<file path="src/rtl/lamp_fpu_addsub_pipe.sv">
// lamp_fpu_addsub_pipe: two-stage floating-point add/sub core producing a pre-rounding result with G,R,S bits.
// Latency 2 cycles from accept to out_valid_o, 1 beat/cycle sustained, order preserved.
// Backpressure: stages advance only when their successor is empty or advancing; in_ready_o falls when both are held.
// Optional build macro LAMP_FPU_ADDSUB_FTZ_EN: flush-to-zero of denormal inputs and results.
module lamp_fpu_addsub_pipe #(
  parameter int E_DW   = 8,
  parameter int F_DW   = 7,
  parameter int TAG_DW = 4
) (
  input  logic              clk,
  input  logic              rst,
  input  logic              in_valid_i,
  output logic              in_ready_o,
  input  logic              isOpSub_i,
  input  logic              s_op1_i,
  input  logic              s_op2_i,
  input  logic [F_DW:0]     extF_op1_i,
  input  logic [F_DW:0]     extF_op2_i,
  input  logic [E_DW:0]     extE_op1_i,
  input  logic [E_DW:0]     extE_op2_i,
  input  logic              isInf_op1_i,
  input  logic              isSNAN_op1_i,
  input  logic              isQNAN_op1_i,
  input  logic              isInf_op2_i,
  input  logic              isSNAN_op2_i,
  input  logic              isQNAN_op2_i,
  input  logic [TAG_DW-1:0] tag_i,
  output logic              out_valid_o,
  input  logic              out_ready_i,
  output logic              s_res_o,
  output logic [E_DW-1:0]   e_res_o,
  output logic [F_DW+4:0]   f_res_o,
  output logic              isOverflow_o,
  output logic              isUnderflow_o,
  output logic              isInvalid_o,
  output logic              isToRound_o,
  output logic [TAG_DW-1:0] tag_o
);

  // Mantissa working width: {ovf, hidden, fraction, G, R, S}
  localparam int MW  = F_DW + 5;
  localparam int EW  = E_DW + 1;
  localparam int LZW = $clog2(MW);

  localparam logic [E_DW-1:0] E_MAX     = {E_DW{1'b1}};
  // Once the exponent gap reaches this, every bit of the smaller mantissa is below S
  localparam logic [EW-1:0]   ALIGN_LIM = EW'(MW - 1);
  // Canonical quiet NaN mantissa: hidden clear, fraction MSB set, GRS clear
  localparam logic [MW-1:0]   QNAN_F    = {2'b00, 1'b1, {(MW-3){1'b0}}};

  // Stage-1 register contents: aligned sum plus everything stage 2 needs
  typedef struct packed {
    logic              sign;
    logic [E_DW-1:0]   e;
    logic [MW-1:0]     f;
    logic [LZW-1:0]    lzc;
    logic              do_sub;
    logic              nan;
    logic              snan;
    logic              inf_inf;
    logic              inf;
    logic              inf_sign;
    logic [TAG_DW-1:0] tag;
  } s1_t;

  // Stage-2 (output) register contents
  typedef struct packed {
    logic              s;
    logic [E_DW-1:0]   e;
    logic [MW-1:0]     f;
    logic              ovf;
    logic              unf;
    logic              inv;
    logic              rnd;
    logic [TAG_DW-1:0] tag;
  } res_t;

  logic          s1_valid_q, s1_valid_d;
  s1_t           s1_q, s1_d, s1_calc;
  logic          out_valid_q, out_valid_d;
  res_t          res_q, res_d, res_calc;
  logic          s2_advance;

  // Stage-1 datapath temporaries
  logic [E_DW:0]   e1, e2, big_e, sml_e;
  logic [F_DW:0]   f1, f2, big_f, sml_f;
  logic            op1_gt;
  logic [EW-1:0]   e_diff;
  logic [MW-1:0]   big_m, sml_m, sml_sh, sml_al, sum;
  logic [2*MW-1:0] sh_wide;
  logic            sticky, do_sub, s2_eff;

  // Stage-2 datapath temporaries
  logic            n_s, n_ovf, n_unf, n_inv, n_rnd;
  logic [E_DW-1:0] n_e, lsh;
  logic [MW-1:0]   n_f;

  // Leading zeros of the bits below the overflow position, counted from the hidden bit
  function automatic logic [LZW-1:0] lzc_f(input logic [MW-2:0] v);
    logic [LZW-1:0] n;
    n = LZW'(MW - 1);
    for (int i = 0; i < MW - 1; i++) begin
      if (v[i]) n = LZW'(MW - 2 - i);
    end
    return n;
  endfunction

  // Stage 1: magnitude compare, align the smaller operand, add/subtract, count leading zeros
  always_comb begin
    e1 = extE_op1_i;
    e2 = extE_op2_i;
    f1 = extF_op1_i;
    f2 = extF_op2_i;
`ifdef LAMP_FPU_ADDSUB_FTZ_EN
    // Denormal inputs collapse to a zero of the same sign
    if (e1 == '0) f1 = '0;
    if (e2 == '0) f2 = '0;
`endif
    op1_gt = {e1, f1} >= {e2, f2};
    if (op1_gt) begin
      big_e = e1; big_f = f1; sml_e = e2; sml_f = f2;
    end else begin
      big_e = e2; big_f = f2; sml_e = e1; sml_f = f1;
    end
    e_diff  = big_e - sml_e;
    big_m   = {1'b0, big_f, 3'b000};
    sml_m   = {1'b0, sml_f, 3'b000};
    sh_wide = {sml_m, {MW{1'b0}}} >> e_diff;
    if (e_diff >= ALIGN_LIM) begin
      sml_sh = '0;
      sticky = |sml_m;
    end else begin
      sml_sh = sh_wide[2*MW-1:MW];
      sticky = |sh_wide[MW-1:0];
    end
    sml_al = sml_sh | {{(MW-1){1'b0}}, sticky};
    do_sub = isOpSub_i ^ (s_op1_i ^ s_op2_i);
    s2_eff = s_op2_i ^ isOpSub_i;
    // Larger minus smaller never goes negative, so the sum is already a magnitude
    sum    = big_m + (do_sub ? (~sml_al + MW'(1)) : sml_al);

    s1_calc          = '0;
    s1_calc.sign     = op1_gt ? s_op1_i : s2_eff;
    s1_calc.e        = big_e[E_DW-1:0];
    s1_calc.f        = sum;
    s1_calc.lzc      = lzc_f(sum[MW-2:0]);
    s1_calc.do_sub   = do_sub;
    s1_calc.nan      = isSNAN_op1_i | isQNAN_op1_i | isSNAN_op2_i | isQNAN_op2_i;
    s1_calc.snan     = isSNAN_op1_i | isSNAN_op2_i;
    s1_calc.inf_inf  = isInf_op1_i & isInf_op2_i & do_sub;
    s1_calc.inf      = isInf_op1_i | isInf_op2_i;
    s1_calc.inf_sign = isInf_op1_i ? s_op1_i : s2_eff;
    s1_calc.tag      = tag_i;
  end

  // Stage 2: normalise the registered sum, then let special operands override the result
  always_comb begin
    n_s   = s1_q.sign;
    n_e   = s1_q.e;
    n_f   = s1_q.f;
    n_ovf = 1'b0;
    n_unf = 1'b0;
    n_inv = 1'b0;
    n_rnd = 1'b1;
    lsh   = '0;
    if (s1_q.f[MW-1]) begin
      // Carry out of the hidden position
      if (s1_q.e + E_DW'(1) == E_MAX) begin
        n_ovf = 1'b1;
        n_e   = E_MAX;
        n_f   = '0;
      end else begin
        n_f = {1'b0, s1_q.f[MW-1:2], s1_q.f[1] | s1_q.f[0]};
        n_e = s1_q.e + E_DW'(1);
      end
    end else if (s1_q.f[MW-2]) begin
      // Already normalised; R is only needed as part of sticky
      n_f = {s1_q.f[MW-1:2], 1'b0, s1_q.f[1] | s1_q.f[0]};
    end else if (s1_q.f == '0) begin
      // Exact zero is +0 unless both addends were negative zeros
      n_e = '0;
      n_f = '0;
      n_s = !s1_q.do_sub & s1_q.sign;
    end else if (s1_q.e > E_DW'(s1_q.lzc)) begin
      n_f = s1_q.f << s1_q.lzc;
      n_e = s1_q.e - E_DW'(s1_q.lzc);
    end else begin
      // Exponent would go below the minimum: result is denormal
      lsh   = (s1_q.e == '0) ? '0 : s1_q.e - E_DW'(1);
      n_e   = '0;
      n_unf = 1'b1;
`ifdef LAMP_FPU_ADDSUB_FTZ_EN
      n_f   = '0;
      n_rnd = 1'b0;
`else
      n_f   = s1_q.f << lsh;
`endif
    end

    if (s1_q.nan) begin
      n_s = 1'b0; n_e = E_MAX; n_f = QNAN_F;
      n_ovf = 1'b0; n_unf = 1'b0; n_inv = s1_q.snan; n_rnd = 1'b0;
    end else if (s1_q.inf_inf) begin
      n_s = 1'b0; n_e = E_MAX; n_f = QNAN_F;
      n_ovf = 1'b0; n_unf = 1'b0; n_inv = 1'b1; n_rnd = 1'b0;
    end else if (s1_q.inf) begin
      n_s = s1_q.inf_sign; n_e = E_MAX; n_f = '0;
      n_ovf = 1'b0; n_unf = 1'b0; n_inv = 1'b0; n_rnd = 1'b0;
    end

    res_calc     = '0;
    res_calc.s   = n_s;
    res_calc.e   = n_e;
    res_calc.f   = n_f;
    res_calc.ovf = n_ovf;
    res_calc.unf = n_unf;
    res_calc.inv = n_inv;
    res_calc.rnd = n_rnd;
    res_calc.tag = s1_q.tag;
  end

  // Pipeline control: each stage loads when its successor is empty or draining this cycle
  always_comb begin
    s2_advance  = !out_valid_q || out_ready_i;
    in_ready_o  = !s1_valid_q || s2_advance;
    s1_valid_d  = s1_valid_q;
    s1_d        = s1_q;
    out_valid_d = out_valid_q;
    res_d       = res_q;
    if (in_ready_o) begin
      s1_valid_d = in_valid_i;
      if (in_valid_i) s1_d = s1_calc;
    end
    if (s2_advance) begin
      out_valid_d = s1_valid_q;
      if (s1_valid_q) res_d = res_calc;
    end
  end

  // Stage registers; reset drops any in-flight beats and clears the outputs
  always_ff @(posedge clk) begin
    if (rst) begin
      s1_valid_q  <= 1'b0;
      s1_q        <= '0;
      out_valid_q <= 1'b0;
      res_q       <= '0;
    end else begin
      s1_valid_q  <= s1_valid_d;
      s1_q        <= s1_d;
      out_valid_q <= out_valid_d;
      res_q       <= res_d;
    end
  end

  assign out_valid_o   = out_valid_q;
  assign s_res_o       = res_q.s;
  assign e_res_o       = res_q.e;
  assign f_res_o       = res_q.f;
  assign isOverflow_o  = res_q.ovf;
  assign isUnderflow_o = res_q.unf;
  assign isInvalid_o   = res_q.inv;
  assign isToRound_o   = res_q.rnd;
  assign tag_o         = res_q.tag;

endmodule

</file>
<file path="config.mk">
export PLATFORM = ihp-sg13g2
export DESIGN_NAME = lamp_fpu_addsub_pipe
export DESIGN_NICKNAME = d
export VERILOG_FILES = /design/src/rtl/lamp_fpu_addsub_pipe.sv
export SDC_FILE = /design/constraint.sdc
export NUM_CORES = 1
export LEC_CHECK = 0
export BUFFER_PORTS_ARGS = -buffer_cell sg13g2_buf_4
export CORE_MARGIN = 20
export CORE_UTILIZATION = 50
export DETAILED_ROUTE_END_ITERATION = 10
export PLACE_DENSITY = 0.72
export SLEW_MARGIN = 40
export SYNTH_ARGS = -nofsm -noshare
export SYNTH_HDL_FRONTEND = slang
export SYNTH_SLANG_ARGS = --single-unit
export TNS_END_PERCENT = 100
</file>
<file path="constraint.sdc">
create_clock -name clk -period 8.5 [get_ports clk]
set_clock_uncertainty 0.1 [all_clocks]
set_input_delay 1.275 -clock clk [delete_from_list [all_inputs] [get_ports clk]]
set_output_delay 1.275 -clock clk [all_outputs]
set_load 0.02 [all_outputs]
</file>
## Word level (Yosys, flattened, before mapping)

Index checks and enable logic that the tools add are counted.

| storage, ports and cells | value |
|---|---|
| register bits | 66 |
| input bits | 51 |
| output and inout port bits | 31 |
| logic and storage cells | 119 |

| operators by class | value |
|---|---|
| add/sub/neg operators | 6 |
| magnitude comparators | 3 |
| equality and inequality tests | 1 |
| shift-type cells | 3 |
| multiplexer cells | 60 |
| bitwise logic cells | 14 |
| reductions and logical operators | 11 |

Operators with widths:

| operator | number |
|---|---|
| $mux W12 | 9 |
| $mux W8 | 11 |
| $mux W4 | 10 |
| $mux W1 | 27 |
| $shr A23 B9 Y24 | 1 |
| $mux W9 | 2 |
| $ge A17 B17 Y1 | 1 |
| $add A11 B12 Y12 | 1 |
| $add A12 B1 Y12 const B | 1 |
| $logic_not A12 Y1 | 1 |
| $not A12 Y12 | 1 |
| $or A12 B1 Y12 | 1 |
| $reduce_or A12 Y1 | 1 |
| $shl A12 B4 Y12 | 1 |
| $shl A12 B8 Y12 | 1 |
| $mux W11 | 1 |
| $ge A9 B4 Y1 const B | 1 |
| $sub A9 B9 Y9 | 1 |
| $add A8 B1 Y8 const B | 1 |
| $eq A8 B8 Y1 const B | 1 |
| $gt A8 B4 Y1 | 1 |
| $logic_not A8 Y1 | 1 |
| $reduce_or A8 Y1 | 1 |
| $sub A8 B1 Y8 const B | 1 |
| 7 further kinds | 20 |

## Logic depth before layout (Yosys ltp)

Gate-level depths: netlist of run 1.

| logic depth | value |
|---|---|
| depth after elaboration | 22 |
| gate-level depth with buffers | 28 |
| gate-level depth less buffers | 20 |

## Least setup slack after synthesis of run 1

No wires, ideal clock.

| path | value |
|---|---|
| path type | input to register |
| from | in extE_op1_i[1] |
| to | reg s1_q[12] (netlist name) |
| arrival | 4.596 ns |
| required time | 8.273 ns |
| slack | 3.677 ns |
| cell stages on the path | 27 |
| buffers on the path | 7 |
| path through | buf_2 nor2b_1 a221oi_1 a221oi_1 or3_1 buf_8 a221oi_1 buf_4 buf_8 buf_8 mux2_1 mux2_1 or4_1 a22oi_1 nand4_1 a221oi_1 buf_4 buf_8 nor2_2 nor4_2 a221oi_1 a22oi_1 nand4_1 xnor2_1 nor4_2 nand2_1 o21ai_1 |

| between the ends | value |
|---|---|
| cells in the longest elaborated chain, start to end | 20 |
| elaborated cells between the ends (all ways) | 26 |

Ends and longest elaborated chain:

| what | RTL line | source |
|---|---|---|
| start: declaration | 19 | `input logic [E_DW:0] extE_op1_i,` |
| $ge A17 B17 Y1 | 119 | `op1_gt = {e1, f1} >= {e2, f2};` |
| $mux W9 | 120 | `if (op1_gt) begin` |
| $sub A9 B9 Y9 | 125 | `e_diff = big_e - sml_e;` |
| $shr A23 B9 Y24 | 128 | `sh_wide = {sml_m, {MW{1'b0}}} >> e_diff;` |
| $reduce_or A12 Y1 | 134 | `sticky = \|sh_wide[MW-1:0];` |
| $mux W1 | 129 | `if (e_diff >= ALIGN_LIM) begin` |
| $or A12 B1 Y12 | 136 | `sml_al = sml_sh \| {{(MW-1){1'b0}}, sticky};` |
| $not A12 Y12 | 140 | `sum = big_m + (do_sub ? (~sml_al + MW'(1)) : sml_al);` |
| $add A12 B1 Y12 | 140 |  |
| $mux W12 | 140 |  |
| $add A11 B12 Y12 * | 140 |  |
| $mux W4 (8 in a row) | 103 | `if (v[i]) n = LZW'(MW - 2 - i);` |
| $mux W4 * | 103 |  |
| end signal: assignment | 244 | `s1_q <= '0;` |
| end signal: assignment | 249 | `s1_q <= s1_d;` |
| end: declaration | 79 | `s1_t s1_q, s1_d, s1_calc;` |

Mark *: on every way between the ends. The rest lies on a longest branch, timed or not.
A chain may end at the register's enable or synchronous reset.

## Worst setup path after layout of run 1

| path | value |
|---|---|
| from | in extE_op1_i[6] |
| to | reg s1_q[12] (netlist name) |

The elaborated chain is that of the path after synthesis.

==> impl_summary.log, run 1 <==
[metrics] slowest stage cell on the critical path: a221oi_1
[metrics] status: finished with violations
[metrics] CTS hold repair buffers: 0
[metrics] buffer type at the clock tree root: buf_8
[metrics] final max-slew violation count: 0
[metrics] Period Utilization, post-route: 0.7055
[metrics] Syn Area/Cell: 12.69 um2
[metrics] # H-tree levels: 4
[metrics] fraction of layout instances using a drive strength above 1: 0.09053
[metrics] buffer levels on the longest clock path: 2
[metrics] Most Frequent Cell on Critical Path: buf_1
[metrics] max-fanout violation count: 1
[metrics] Gate Count Post-Synth: 1058
[metrics] Initial Utilization: 0.5180
[metrics] final routed wirelength across all metal layers: 29250 um
[metrics] fraction of power spent switching nets: 0.2978
[metrics] hold path startpoint: s1_q[9]
[metrics] final core area utilization: 0.5954
[metrics] synthesized cell area: 0.01342 mm2
[metrics] count of endpoints failing setup in the final report: 0
[metrics] number of fillers in the final layout: 1490
[metrics] commonest cells in the netlist: nand2_1, nor2_1, buf_1, o21ai_1, a21oi_1
[metrics] WP data required: about 8.6 ns
[metrics] logic gate share of total power: 0.350
[metrics] crit path kind: in2reg
[metrics] wire length of the first global-routing pass: 46620 um
[metrics] remaining number of nets flagged by the antenna check after routing: 0
[metrics] switching power total: between 0.4 and 0.5 mW
[metrics] Core Region: about 0.026 mm2
[metrics] CP Max Fanout: 8
[metrics] element type at the critical path end: register
[metrics] Critical R2R Launch: s1_q[27]
[metrics] routed wirelength normalized by instance count: 24.52 um
[metrics] Top Ports: 82
[metrics] number of global-route vias before repair: around 7600
[metrics] number of placed instances, taps included: ~1200
[metrics] leakage component of the power: between 700 and 800 nW
[metrics] count of cells along the worst hold path: 2
[metrics] Arrival @ worst endpoint: 6.06 ns
[metrics] count of unique library cells instantiated by Yosys: 35
[metrics] worst setup timing slack at the placement stage: 2.334 ns
[metrics] Setup crit start kind: input port
[metrics] most used routing layer in global routing: Metal2
[metrics] largest net degree at the start of global routing: 17
[metrics] clock buffer count from CTS: 17
[metrics] Metal4 Track Usage GR: 0.002435
[metrics] Post-CTS Setup Repair Bufs: 0
[metrics] antenna cells: 0
[metrics] clock insertion delay at the later pin of the skew report: 0.30 ns
[metrics] setup repair after global routing missed its margin: false
[metrics] number of vias in the routed layout: about 7600
[metrics] cells taking the most area after synthesis: dfrbpq_1, mux2_1, nand2_1, nor2_1, o21ai_1
[metrics] worst reg2reg path depth: 18
[metrics] Max Cap Viol: 0
[metrics] class of the tightest hold or removal check: reg2reg
[metrics] clock tree from TritonCTS: done
[metrics] per-cell via count in the routed design: 6.380
[metrics] Reg power frac: 0.351
[metrics] area share of the largest cell type after synthesis: 0.2409
[metrics] slew at the pin with the worst max-slew slack: 0.7305 ns
[metrics] standard-cell row count: 42
[metrics] total internal power: 0.9541 mW
[metrics] synth-to-layout area growth: 14.94%
[metrics] FF/Latch Area: 0.003233 mm2
[metrics] IR Drop Worst-Case VDD: 0.001476 V
[metrics] flip-flop cell with the highest count after synthesis: dfrbpq_1
[metrics] Die Span X: between 200 and 250 um
[metrics] DRC: 0
[metrics] 1st-iter DRT viols: 453
[metrics] DRT Pass-1 Iters: 4
[metrics] Final min period: ~6 ns
[metrics] Die Height: roughly 200 um
[metrics] post-cts repair resize count: 0
[metrics] violated checks: fanout limit
[metrics] total global routing overflow: 0
[metrics] final number of hold-violating endpoints: 0
[metrics] Metal2 Resource Use GR: 0.2287
[metrics] total power density per cell area: 88.15 mW/mm2
[metrics] Setup TNS Final: 0 ns
[metrics] Global Route Metal3 Usage: 0.1486
[metrics] GRT Overall Usage: 0.09267
[metrics] power after layout: 1.360 mW
[metrics] Clock Sink Count: 66
[metrics] final instance count without filler cells: 1193
[metrics] largest stage delay on the critical path: 0.36 ns
[metrics] Peak Freq: 166.7 MHz
[metrics] sum of net half-perimeters after detailed placement: 23460 um
[metrics] number of nets in the final layout: approximately 1200
[metrics] number of antenna violations at the first check in global routing: 0
[metrics] minimum setup slack among reg-to-reg paths: 5.22 ns
[metrics] Die Area: 0.04155 mm2
[metrics] Reg2Reg Capture Point: f_res_o[8]
[metrics] clock transition at the register clock pins on the worst setup and hold paths after CTS: about 0.03 ns
[metrics] n_taps: 0
[metrics] Synthesis Warnings: 1
[metrics] most frequent cell after synthesis: nand2_1
[metrics] Routability Congestion: about 0.54
[metrics] total of buffers placed on input and output ports: 81
[metrics] min setup slack post-route: 2.503 ns
[metrics] worst hold path endpoint: s1_q[9]
[metrics] Clk network pwr share: 0.299
[metrics] library cell with the largest summed area after synthesis: dfrbpq_1
[metrics] relative max-transition margin: 0.7087
[metrics] sequential share of the synthesized area: 0.2409
[metrics] area of combinational cells with multiple inputs: 0.008929 mm2
[metrics] flop and latch count out of synthesis: 66
## worst max path at each step
stage	startpoint	slack (ns)	end	cells after the start
finish	extE_op1_i[6]	2.50	s1_q[12]	27
global route	extE_op1_i[6]	2.17	s1_q[12]	27
CTS	extE_op1_i[6]	2.62	s1_q[12]	27
detailed placement	extE_op1_i[6]	2.33	s1_q[12]	27
global placement	extE_op1_i[6]	2.57	s1_q[12]	25
floorplan	extE_op1_i[1]	3.68	s1_q[12]	27
## layer usage
metal | routed length (um) | vias up
Metal1 | - | 3960
Metal2 | 15290 | 3469
Metal3 | 13070 | 182
Metal4 | 887 | 0
Metal5 | 0 | -
## power by group through the flow
stage | sequential (mW) | combinational (mW) | clock [mW]
4_1_cts | 0.477 | 0.470 | 0.414
3_5_place_dp | 0.480 | 0.467 | 0
5_1_grt | 0.480 | 0.519 | 0.428
6_report | 0.477 | 0.476 | 0.407
3_3_place_gp | 0.480 | 0.463 | 0
2_1_floorplan | 0.469 | 0.383 | 0
## kinds of logic after synthesis
kind of cell,after synthesis,synth area share
AND/OR/NAND/NOR,466,0.3068
AO/OA/AOI/OAI,241,0.1893
flip-flops,66,0.2409
multiplexers,70,0.1140
buffers and inverters,163,0.09329
other,1,0.0005408
XOR/XNOR,51,0.05516
## registers in the layout, summed over array words and instances, names as in the netlist, 4 cells and up
name and count:
e_res_o 8, res_calc 4, f_res_o 12, tag_o 4, s1_q 31
## worst max-delay path: cells and delay by family
kind / cells / cell delay (ns)
XOR/XNOR: 1 / 0.21
multiplexers: 2 / 0.44
AND/OR/NAND/NOR: 8 / 1.25
AO/OA/AOI/OAI: 8 / 1.49
buffers and inverters: 8 / 1.38
## metrics by stage
step                      hold WS, ns  area (um2)
after floorplan                0.1733       13890
after global routing           0.2077       15430
final                          0.1929       15430
after global placement         0.1774       14600
after detailed placement       0.1890       14600
after CTS                      0.1985       15430
## placed cells by master (no fill, tap or decap)
cell type,count
nor3_1,50
buf_4,81
mux2_1,57
nand3_1,27
and3_1,16
a22oi_1,31
buf_16,16
nand2_1,116
inv_1,66
a221oi_1,42
buf_1,69
nor4_2,6
nor2_2,2
or3_1,4
tiehi,66
nor4_1,18
buf_8,1
mux4_1,13
o21ai_1,79
nand3b_1,6
a21oi_1,70
and4_1,8
a21oi_2,1
nand2b_1,23
and2_1,20
nor2_1,111
or2_1,17
dfrbpq_1,66
a21o_1,18
or4_1,4
nor2b_1,22
nand4_1,15
xnor2_1,35
xor2_1,16
nand2_2,1
## layout make-up
class | instances | share of cell area
multi-input cells | 828 | 0.5788
flip-flops and latches | 66 | 0.2096
repair buffers | 150 | 0.1087
clock buffers | 17 | 0.04858
tie cells | 66 | 0.03105
inverters | 52 | 0.01835
clock inverters | 14 | 0.004940
(Power assumes the default switching activity.)
==> run 2: changes to the inputs <==
Settings changed: PLACE_DENSITY 0.72 to 0.75.
Clock period 8.5 ns to 5.2 ns, I/O delays scaled along.
==> run 2 against run 1 <==
  * The run still ends with fanout limit unresolved
  * Count of clock-buffer cells in the layout stayed put
  * Sequential cell count unchanged
  * Combinational power grew 64%
  * Via count grew 0.38%
  * Clock power grew 62%
  * Critical path type unchanged
  * Highest routed layer is now Metal5
==> impl_summary.log, run 2 (same netlist as run 1, synthesis figures left out) <==
[metrics] status: finished with violations
[metrics] violated checks: fanout limit
[metrics] fraction of layout instances using a drive strength above 1: 0.09144
[metrics] buffer type at the clock tree root: buf_8
[metrics] number of global-route vias before repair: 7478
[metrics] DRC: 0
[metrics] # H-tree levels: 4
[metrics] total power density per cell area: 143.1 mW/mm2
[metrics] per-cell via count in the routed design: between 6 and 7
[metrics] worst reg2reg path depth: 18
[metrics] crit path kind: in2reg
[metrics] Setup crit start kind: input port
[metrics] largest net degree at the start of global routing: 17
[metrics] total global routing overflow: 0
[metrics] minimum setup slack among reg-to-reg paths: 2.01 ns
[metrics] 1st-iter DRT viols: 509
[metrics] setup repair after global routing missed its margin: false
[metrics] GRT Overall Usage: 0.09056
[metrics] relative max-transition margin: 0.6703
[metrics] Final min period: 4.771 ns
[metrics] Max Cap Viol: 0
[metrics] n_taps: 0
[metrics] Post-CTS Setup Repair Bufs: 0
[metrics] slowest stage cell on the critical path: a221oi_1
[metrics] clock transition at the register clock pins on the worst setup and hold paths after CTS: 0.03 ns
[metrics] sum of net half-perimeters after detailed placement: 22990 um
[metrics] wire length of the first global-routing pass: 45670 um
[metrics] routed wirelength normalized by instance count: around 24 um
[metrics] Die Span X: 203.8 um
[metrics] count of cells along the worst hold path: 2
[metrics] Largest Register: s1_q
[metrics] Peak Freq: 209.6 MHz
[metrics] critical path depth in cells: 25
[metrics] number of flip-flops in the largest register: 31
[metrics] CTS hold repair buffers: 0
[metrics] number of placed instances, taps included: about 1200
[metrics] final routed wirelength across all metal layers: 28500 um
[metrics] Initial Utilization: 0.5180
[metrics] buffer levels on the longest clock path: 2
[metrics] Core Region: 0.02591 mm2
[metrics] synth-to-layout area growth: 15.51%
[metrics] Top Ports: slightly above 80
[metrics] largest stage delay on the critical path: about 0.29 ns
[metrics] final max-slew violation count: 0
[metrics] Most Frequent Cell on Critical Path: a221oi_1
[metrics] element type at the critical path end: register
[metrics] Clock Sink Count: 66
[metrics] number of antenna violations at the first check in global routing: 0
[metrics] Setup TNS Final: 0 ns
[metrics] total buffers and inverters traversed by the critical path: 5
[metrics] number of nets in the final layout: between 1000 and 1500
[metrics] final design instance area without fill: 0.01550 mm2
[metrics] post-cts repair resize count: 0
[metrics] class of the tightest hold or removal check: reg2reg
[metrics] Die Area: 0.04155 mm2
[metrics] commonest cells after routing, fill and taps aside: nand2_1, nor2_1, buf_4
[metrics] final core area utilization: 0.5983
[metrics] final instance count without filler cells: 1203
[metrics] Arrival @ worst endpoint: just under 5 ns
[metrics] slew at the pin with the worst max-slew slack: 0.8266 ns
[metrics] Fin Hold WS: 0.1933 ns
[metrics] clock insertion delay at the later pin of the skew report: 0.30 ns
[metrics] dpl cell area: 0.01468 mm2
[metrics] clock tree from TritonCTS: done
[metrics] antenna cells: 0
[metrics] number of fillers in the final layout: 1444
[metrics] leakage component of the power: 733.8 nW
[metrics] total of buffers placed on input and output ports: 81
[metrics] WP data required: 5.27 ns
[metrics] CP Max Fanout: 8
[metrics] Routability Congestion: 0.5327
[metrics] max-fanout violation count: 1
[metrics] count of endpoints failing setup in the final report: 0
[metrics] Worst path top cell family by delay: simple AND/OR/NAND/NOR gates
[metrics] Die Height: 203.8 um
[metrics] IR Drop Worst-Case VDD: approximately 0.0039 V
[metrics] remaining number of nets flagged by the antenna check after routing: 0
[metrics] DRT Pass-1 Iters: 5
[metrics] final number of hold-violating endpoints: 0
[metrics] number of vias in the routed layout: 7640
[metrics] most common cell after layout, fill and taps aside: nand2_1
[metrics] clock buffer count from CTS: 17
[metrics] Period Utilization, post-route: 0.9175
[metrics] standard-cell row count: 42
run 2: cell types whose count changed in the layout (fill, tap and decap cells not counted), sizes merged:
cell	previous run	this run
buf	167	177
run 2: power breakdown:
part	switching (mW)	internal (mW)	total, mW
sequential	0.0341	0.744	0.778
clock	0.192	0.468	0.661
combinational	0.428	0.351	0.779
total	0.654	1.56	2.22
run 2: path summary, 6_finish.rpt:
path	start	end
hold reg to reg	res_calc[2]	tag_o[2]
setup reg to reg	s1_q[27]	f_res_o[8]
hold / removal	res_calc[2]	tag_o[2]
setup / recovery	extE_op1_i[5]	s1_q[12]
run 2: area by class of cell:
| cell class | instances | area [um2] | share of cell area |
|---|---|---|---|
| inverter | 52 | 283.0 | 0.01826 |
| sequential | 66 | 3233 | 0.2086 |
| clock inverter | 14 | 76.20 | 0.004916 |
| timing repair buffer | 160 | 1753 | 0.1131 |
| clock buffer | 17 | 749.3 | 0.04834 |
| tie | 66 | 479.0 | 0.03090 |
| multi-input combinational | 828 | 8929 | 0.5760 |
run 2: stage by stage:
step                      worst slack [ns]  power [mW]
after global placement              0.3412       1.543
after detailed placement            0.2003       1.550
final                               0.4292       2.218
after floorplan                     0.8721       1.393
after global routing               0.09261       2.331
after CTS                           0.4849       2.219
run 2: routing by layer:
layer   vias up  GRT usage  routed length, um
Metal5        -          0                 12
Metal4        2          0                926
Metal2     3435     0.2296              14850
Metal1     3991          -                  -
Metal3      212     0.1423              12710
run 2: worst reg2reg max path, stage by stage, from the launching register on:
cell and delay (ns):
dfrbpq_1 0.23, buf_1 0.16, nand2b_1 0.08, a21oi_1 0.16, nand2_1 0.09, nand2_1 0.05, o21ai_1 0.09, o21ai_1 0.26
a21oi_1 0.30, o21ai_1 0.39, buf_1 0.28, mux2_1 0.23, mux4_1 0.21, a22oi_1 0.09, nor2_1 0.05, a21oi_1 0.08
o21ai_1 0.08, a22oi_1 0.08, nor2_1 0.05
